[config.mk]
export PLATFORM = asap7
export DESIGN_NAME = dcache_write_buffer
export DESIGN_NICKNAME = d
export VERILOG_FILES = /design/src/rtl/dcache_write_buffer.sv
export SDC_FILE = /design/constraint.sdc
export NUM_CORES = 1
export LEC_CHECK = 0
export BUFFER_PORTS_ARGS = -buffer_cell BUFx3_ASAP7_75t_R
export CAP_MARGIN = 10
export CORE_MARGIN = 1
export CORE_UTILIZATION = 35
export CORNER = WC
export DETAILED_ROUTE_END_ITERATION = 8
export HOLD_SLACK_MARGIN = 5.0
export PLACE_DENSITY_LB_ADDON = 0.05
export RECOVER_POWER = 50
export REMOVE_ABC_BUFFERS = 1
export SLEW_MARGIN = 10
export SYNTH_ARGS = -nofsm -noshare
export SYNTH_HDL_FRONTEND = slang
export SYNTH_SLANG_ARGS = --single-unit
[constraint.sdc]
# times in ps, capacitances in fF
create_clock -name CLK -period 860 [get_ports CLK]
set_input_delay 86 -clock CLK [delete_from_list [all_inputs] [get_ports CLK]]
set_output_delay 86 -clock CLK [all_outputs]
set_load 1 [all_outputs]
[src/rtl/dcache_write_buffer.sv]
// dcache_write_buffer: block-granular write-back FIFO between the dcache and memory.
// Define WB_COALESCE_EN to merge pushes into already-buffered, non-draining blocks.
module dcache_write_buffer #(
    parameter int DEPTH = 4,
    parameter int CPUID = 0
) (
    input  logic                       CLK,
    input  logic                       RST,
    input  logic                       push_valid,
    output logic                       push_ready,
    input  logic [31:0]                push_addr,
    input  logic [31:0]                push_data0,
    input  logic [31:0]                push_data1,
    output logic                       mem_wen,
    output logic [31:0]                mem_addr,
    output logic [31:0]                mem_store,
    input  logic                       mem_wait,
    input  logic [31:0]                lookup_addr,
    output logic                       lookup_hit,
    output logic [31:0]                lookup_data,
    output logic                       buffer_empty,
    output logic [$clog2(DEPTH+1)-1:0] count
);
    localparam int PW = $clog2(DEPTH);
    localparam int CW = $clog2(DEPTH + 1);
    localparam logic [CW-1:0] FULL = CW'(DEPTH);

    if ((DEPTH < 2) || ((DEPTH & (DEPTH - 1)) != 0) || (CPUID < 0)) begin : g_bad_params
    end

    typedef enum logic [1:0] {IDLE, W0, W1} state_t;
    state_t state, state_nx;

    logic [28:0]      ent_blk   [DEPTH];
    logic [31:0]      ent_d0    [DEPTH];
    logic [31:0]      ent_d1    [DEPTH];
    logic [DEPTH-1:0] ent_valid;
    logic [PW-1:0]    head, tail;
    logic [PW-1:0]    look_idx;
    logic             push_fire, alloc, retire, coal_hit;
    logic             unused_addr_bits;

    assign unused_addr_bits = ^{push_addr[2:0], lookup_addr[1:0]};

`ifdef WB_COALESCE_EN
    logic [PW-1:0] coal_idx;

    // The head is off limits once its words start going out, so a drained block never changes mid-write.
    always_comb begin
        coal_hit = 1'b0;
        coal_idx = '0;
        for (int i = 0; i < DEPTH; i++) begin
            if (ent_valid[i] && (ent_blk[i] == push_addr[31:3]) &&
                !((PW'(i) == head) && (state != IDLE))) begin
                coal_hit = 1'b1;
                coal_idx = PW'(i);
            end
        end
    end
`else
    assign coal_hit = 1'b0;
`endif

    assign push_ready   = (count != FULL) || coal_hit;
    assign push_fire    = push_valid & push_ready;
    assign alloc        = push_fire & ~coal_hit;
    assign retire       = (state == W1) & ~mem_wait;
    assign buffer_empty = (count == '0) && (state == IDLE);

    always_ff @(posedge CLK) begin
        if (RST) begin
            head      <= '0;
            tail      <= '0;
            count     <= '0;
            ent_valid <= '0;
        end else begin
            if (retire) begin
                ent_valid[head] <= 1'b0;
                head            <= head + 1'b1;
            end
            if (alloc) begin
                ent_valid[tail] <= 1'b1;
                tail            <= tail + 1'b1;
            end
            count <= count + CW'(alloc) - CW'(retire);
        end
    end

    // Entry payload is never cleared; the valid bit alone decides visibility.
    always_ff @(posedge CLK) begin
        if (alloc) begin
            ent_blk[tail] <= push_addr[31:3];
            ent_d0[tail]  <= push_data0;
            ent_d1[tail]  <= push_data1;
        end
`ifdef WB_COALESCE_EN
        else if (push_fire) begin
            ent_d0[coal_idx] <= push_data0;
            ent_d1[coal_idx] <= push_data1;
        end
`endif
    end

    always_ff @(posedge CLK) begin
        if (RST) state <= IDLE;
        else     state <= state_nx;
    end

    always_comb begin
        state_nx  = state;
        mem_wen   = 1'b0;
        mem_addr  = '0;
        mem_store = '0;
        case (state)
            IDLE: if (count != '0) state_nx = W0;
            W0: begin
                mem_wen   = 1'b1;
                mem_addr  = {ent_blk[head], 3'b000};
                mem_store = ent_d0[head];
                if (!mem_wait) state_nx = W1;
            end
            W1: begin
                mem_wen   = 1'b1;
                mem_addr  = {ent_blk[head], 3'b100};
                mem_store = ent_d1[head];
                if (!mem_wait) state_nx = IDLE;
            end
            default: state_nx = IDLE;
        endcase
    end

    // Valid entries are contiguous from head, so scanning oldest-to-youngest lets the youngest win.
    always_comb begin
        lookup_hit  = 1'b0;
        lookup_data = 32'hBAD1BAD1;
        look_idx    = '0;
        for (int k = 0; k < DEPTH; k++) begin
            look_idx = head + PW'(k);
            if (ent_valid[look_idx] && (ent_blk[look_idx] == lookup_addr[31:3])) begin
                lookup_hit  = 1'b1;
                lookup_data = lookup_addr[2] ? ent_d1[look_idx] : ent_d0[look_idx];
            end
        end
    end
endmodule

==> out/results.ini <==
[clock_tree]
worstSkewPairLatency_ps = 154
clk_pin_slew_ps = 25
cts_sinks = 387
clk_path_buf_depth = 3
htreeDepth = 1
cts_root_buf = BUFx8
cts_tree = done
numCtsBuffers = 28

[floorplan]
die_y_um = 38.6
die_w_um = 38.6
row_count = 135
dieArea_sq_um = 1490
core_sq_um = 1330
pin_count = 235
initial_core_util = 0.352

[sta]
rsz0062_at_grt = yes
period_share = 1.19
finalWorstSetupSlack_ps = -162
tightest_slew_ps = 522
fmax_mhz = 978
maxSlewViolCount = 197
setup_violations = 33
hold_viol_final = 0
slew_headroom = -0.632
finClkSkew_ps = 19.8
min_period_ps = 1022

[placement]
dp_slack_ps = -26.3
hpwl_mm = 10.6
gp_congestion = 0.608
dp_cells = 4638
portBuffers = 227

[pwr]
switching_share = 0.364
power_switching_w = 0.00112
p_clk_frac = 0.123
p_leak_nw = 6990
p_total_w = 0.00308
p_per_area_nw_per_um2 = 5880
peakVddDrop_mv = 1.76
seqPwrFrac = 0.326
p_int_w = 0.00196
power_frac_comb = 0.550

[yosys]
ys_warn_count = 1
synth-seq-cells = 387
synth_area_per_cell_sq_um = 0.111
netlist_area_sq_um = 469
post_synth_num_cell_types = 42
synth_cells = 4220
synth-seq-area-share = 0.241

[grt]
grt_pass1_vias = 35000
grt_pass1_wl_mm = 22.5
grt_use_total = 0.124
overflow = 0
grt_max_degree = 97

[critical_path]
ff2ff_path_depth = 7
cp-end-kind = output port
path_class = reg2out
crit_fanout = 29
timing.rr.start = count[1]
r2r-end = ent_d1[1][26]
critPathRequiredTime_ps = 774
reg2reg_slack_ps = 107
cp-start-kind = flop
critPathArrivalTime_ps = 936

[route]
avgRoutedWirePerCell_um = 3.24
wl_mm = 15.9
drc = 0
num_vias = 40500
via_per_inst = 8.24
drt-initial-drc-count = 811
drtPass1Iterations = 4
ant_nets = 0

[min_path]
holdPathStages = 4
hold_start = push_data0[6]
hp-class = in2reg
hold_end = ent_d0[3][6]

[run_status]
status = complete, but fails checks
violations = max-slew violations, negative setup slack

[layout]
area_growth_syn_to_layout_pct = 11.8
drive_gt1_frac = 0.440
final_common_cell = AO21x1
antenna_cells = 0
fin_nets = 4691
layout_common_cells = AO21x1 (750), AND2x2 (487), DFFHQNx1 (383)
layout.cells.non_filler = 4918

[flow_run]
drv_cap = 0

## timing repair
item / CTS / global route
hold buffers: 210 / 2
setup endpoints to repair: 46 / 37
resized for setup: 56 / 12
pin swaps: 4 / 2
hold endpoints to repair: 375 / 3
setup buffers: 10 / 0
cloned: 6 / 0
## area by class of cell
class | instances | area, sq um
timing repair buffer | 692 | 62.1
sequential | 387 | 113
multi-input combinational | 3162 | 315
tap | 338 | 9.86
inverter | 285 | 12.7
tie | 2 | 0.0875
clock buffer | 43 | 10.5
clock inverter | 9 | 1.18
fill | 7286 | 808
## stage by stage
step                       util  hold slack (ps)  instance area (sq um)  setup TNS, ps
after floorplan               -             77.3                    440        -368214
after global placement    0.370              102                    493           -333
after CTS                 0.394             5.02                    525          -5004
final                     0.394             17.5                    525          -4957
after global routing      0.394             5.27                    525          -5847
after detailed placement  0.370              101                    493           -484
## Yosys cell counts, drive strengths merged
cell type	n	share of area
OR4	30	0.0065
FA	1	0.00044
OR5	10	0.0025
TIELO	1	0.000093
OR3	134	0.025
DFFHQN	387	0.24
OA211	363	0.090
NOR2	295	0.055
AO31	1	0.00050
AND4	10	0.0022
OA222	1	0.00037
OA22	44	0.014
AND3	35	0.0065
AO22	45	0.013
AND5	8	0.0020
AOI22	13	0.0040
NOR3	23	0.0079
AOI211	27	0.010
OR2	71	0.013
INV	285	0.027
XOR2	17	0.0058
AOI21	61	0.015
OA21	205	0.045
AND2	490	0.091
AO221	8	0.0025
NAND2	356	0.067
OA31	1	0.00047
AOI221	16	0.0070
AO21	754	0.14
BUF	385	0.062
AO211	8	0.0040
OAI22	20	0.0062
XNOR2	54	0.018
OA221	1	0.00050
AO32	15	0.0037
OAI21	40	0.0099
NAND3	5	0.0017
## worst max-delay path: stages, from the launching register on
cell and delay, ps:
DFFHQNx3 110, BUFx6f 60, BUFx3 56, NOR2x1 21, AO32x1 47, AO221x1 55, OR4x1 63, OR4x1 62
OR4x2 69, BUFx6f 37, BUFx12f 32, NAND2x2 28, BUFx6f 41, OA22x2 46, BUFx3 28
## how the worst max path moves through the flow
stage | slack, ps | startpoint | endpoint | depth (start not counted)
6_report | -162 | head[1] | lookup_data[23] | 14
5_1_grt | -185 | head[0] | lookup_data[23] | 15
4_1_cts | -159 | head[0] | lookup_data[23] | 15
3_5_place_dp | -26 | head[0] | lookup_data[29] | 14
3_3_place_gp | -22 | head[0] | lookup_data[29] | 14
2_1_floorplan | -5194 | head[0] | lookup_data[30] | 8
## per-layer routing
layer	wire [um]	track usage	up-vias	share of wire
M7	0	0	-	0
M1	-	-	15200	-
M4	1070	0.0197	187	0.067
M3	7580	0.252	1914	0.48
M2	7000	0.313	23200	0.44
M5	266	0.0145	0	0.017
M6	0	0	0	0
## power groups by stage
stage	registers, W	logic [W]	clock network, W
finish	0.00101	0.00170	0.000380
global route	0.00102	0.00178	0.000400
floorplan	0.00101	0.00155	0
global placement	0.00102	0.00166	0
CTS	0.00101	0.00169	0.000386
detailed placement	0.00102	0.00166	0
## state kept, by name, indices dropped and copies added (netlist names), named ones only
signal / flops
ent_d0: 128
state: 2
count: 3
ent_valid: 4
ent_d1: 128
ent_blk: 116
tail: 2
head: 2
## kinds of logic (layout without fill, tap and decap cells)
group,count (synthesis),count (layout),share of synthesized area
AO/OA/AOI/OAI,1623,1623,0.366
AND/OR/NAND/NOR,1467,1467,0.280
buffers and inverters,670,1029,0.0882
flip-flops,387,387,0.241
XOR/XNOR,71,71,0.0243
adder cells (fa/ha/maj),1,1,0.000435
other,1,2,0.0000932
No activity file was read; power rests on OpenSTA's default activity.
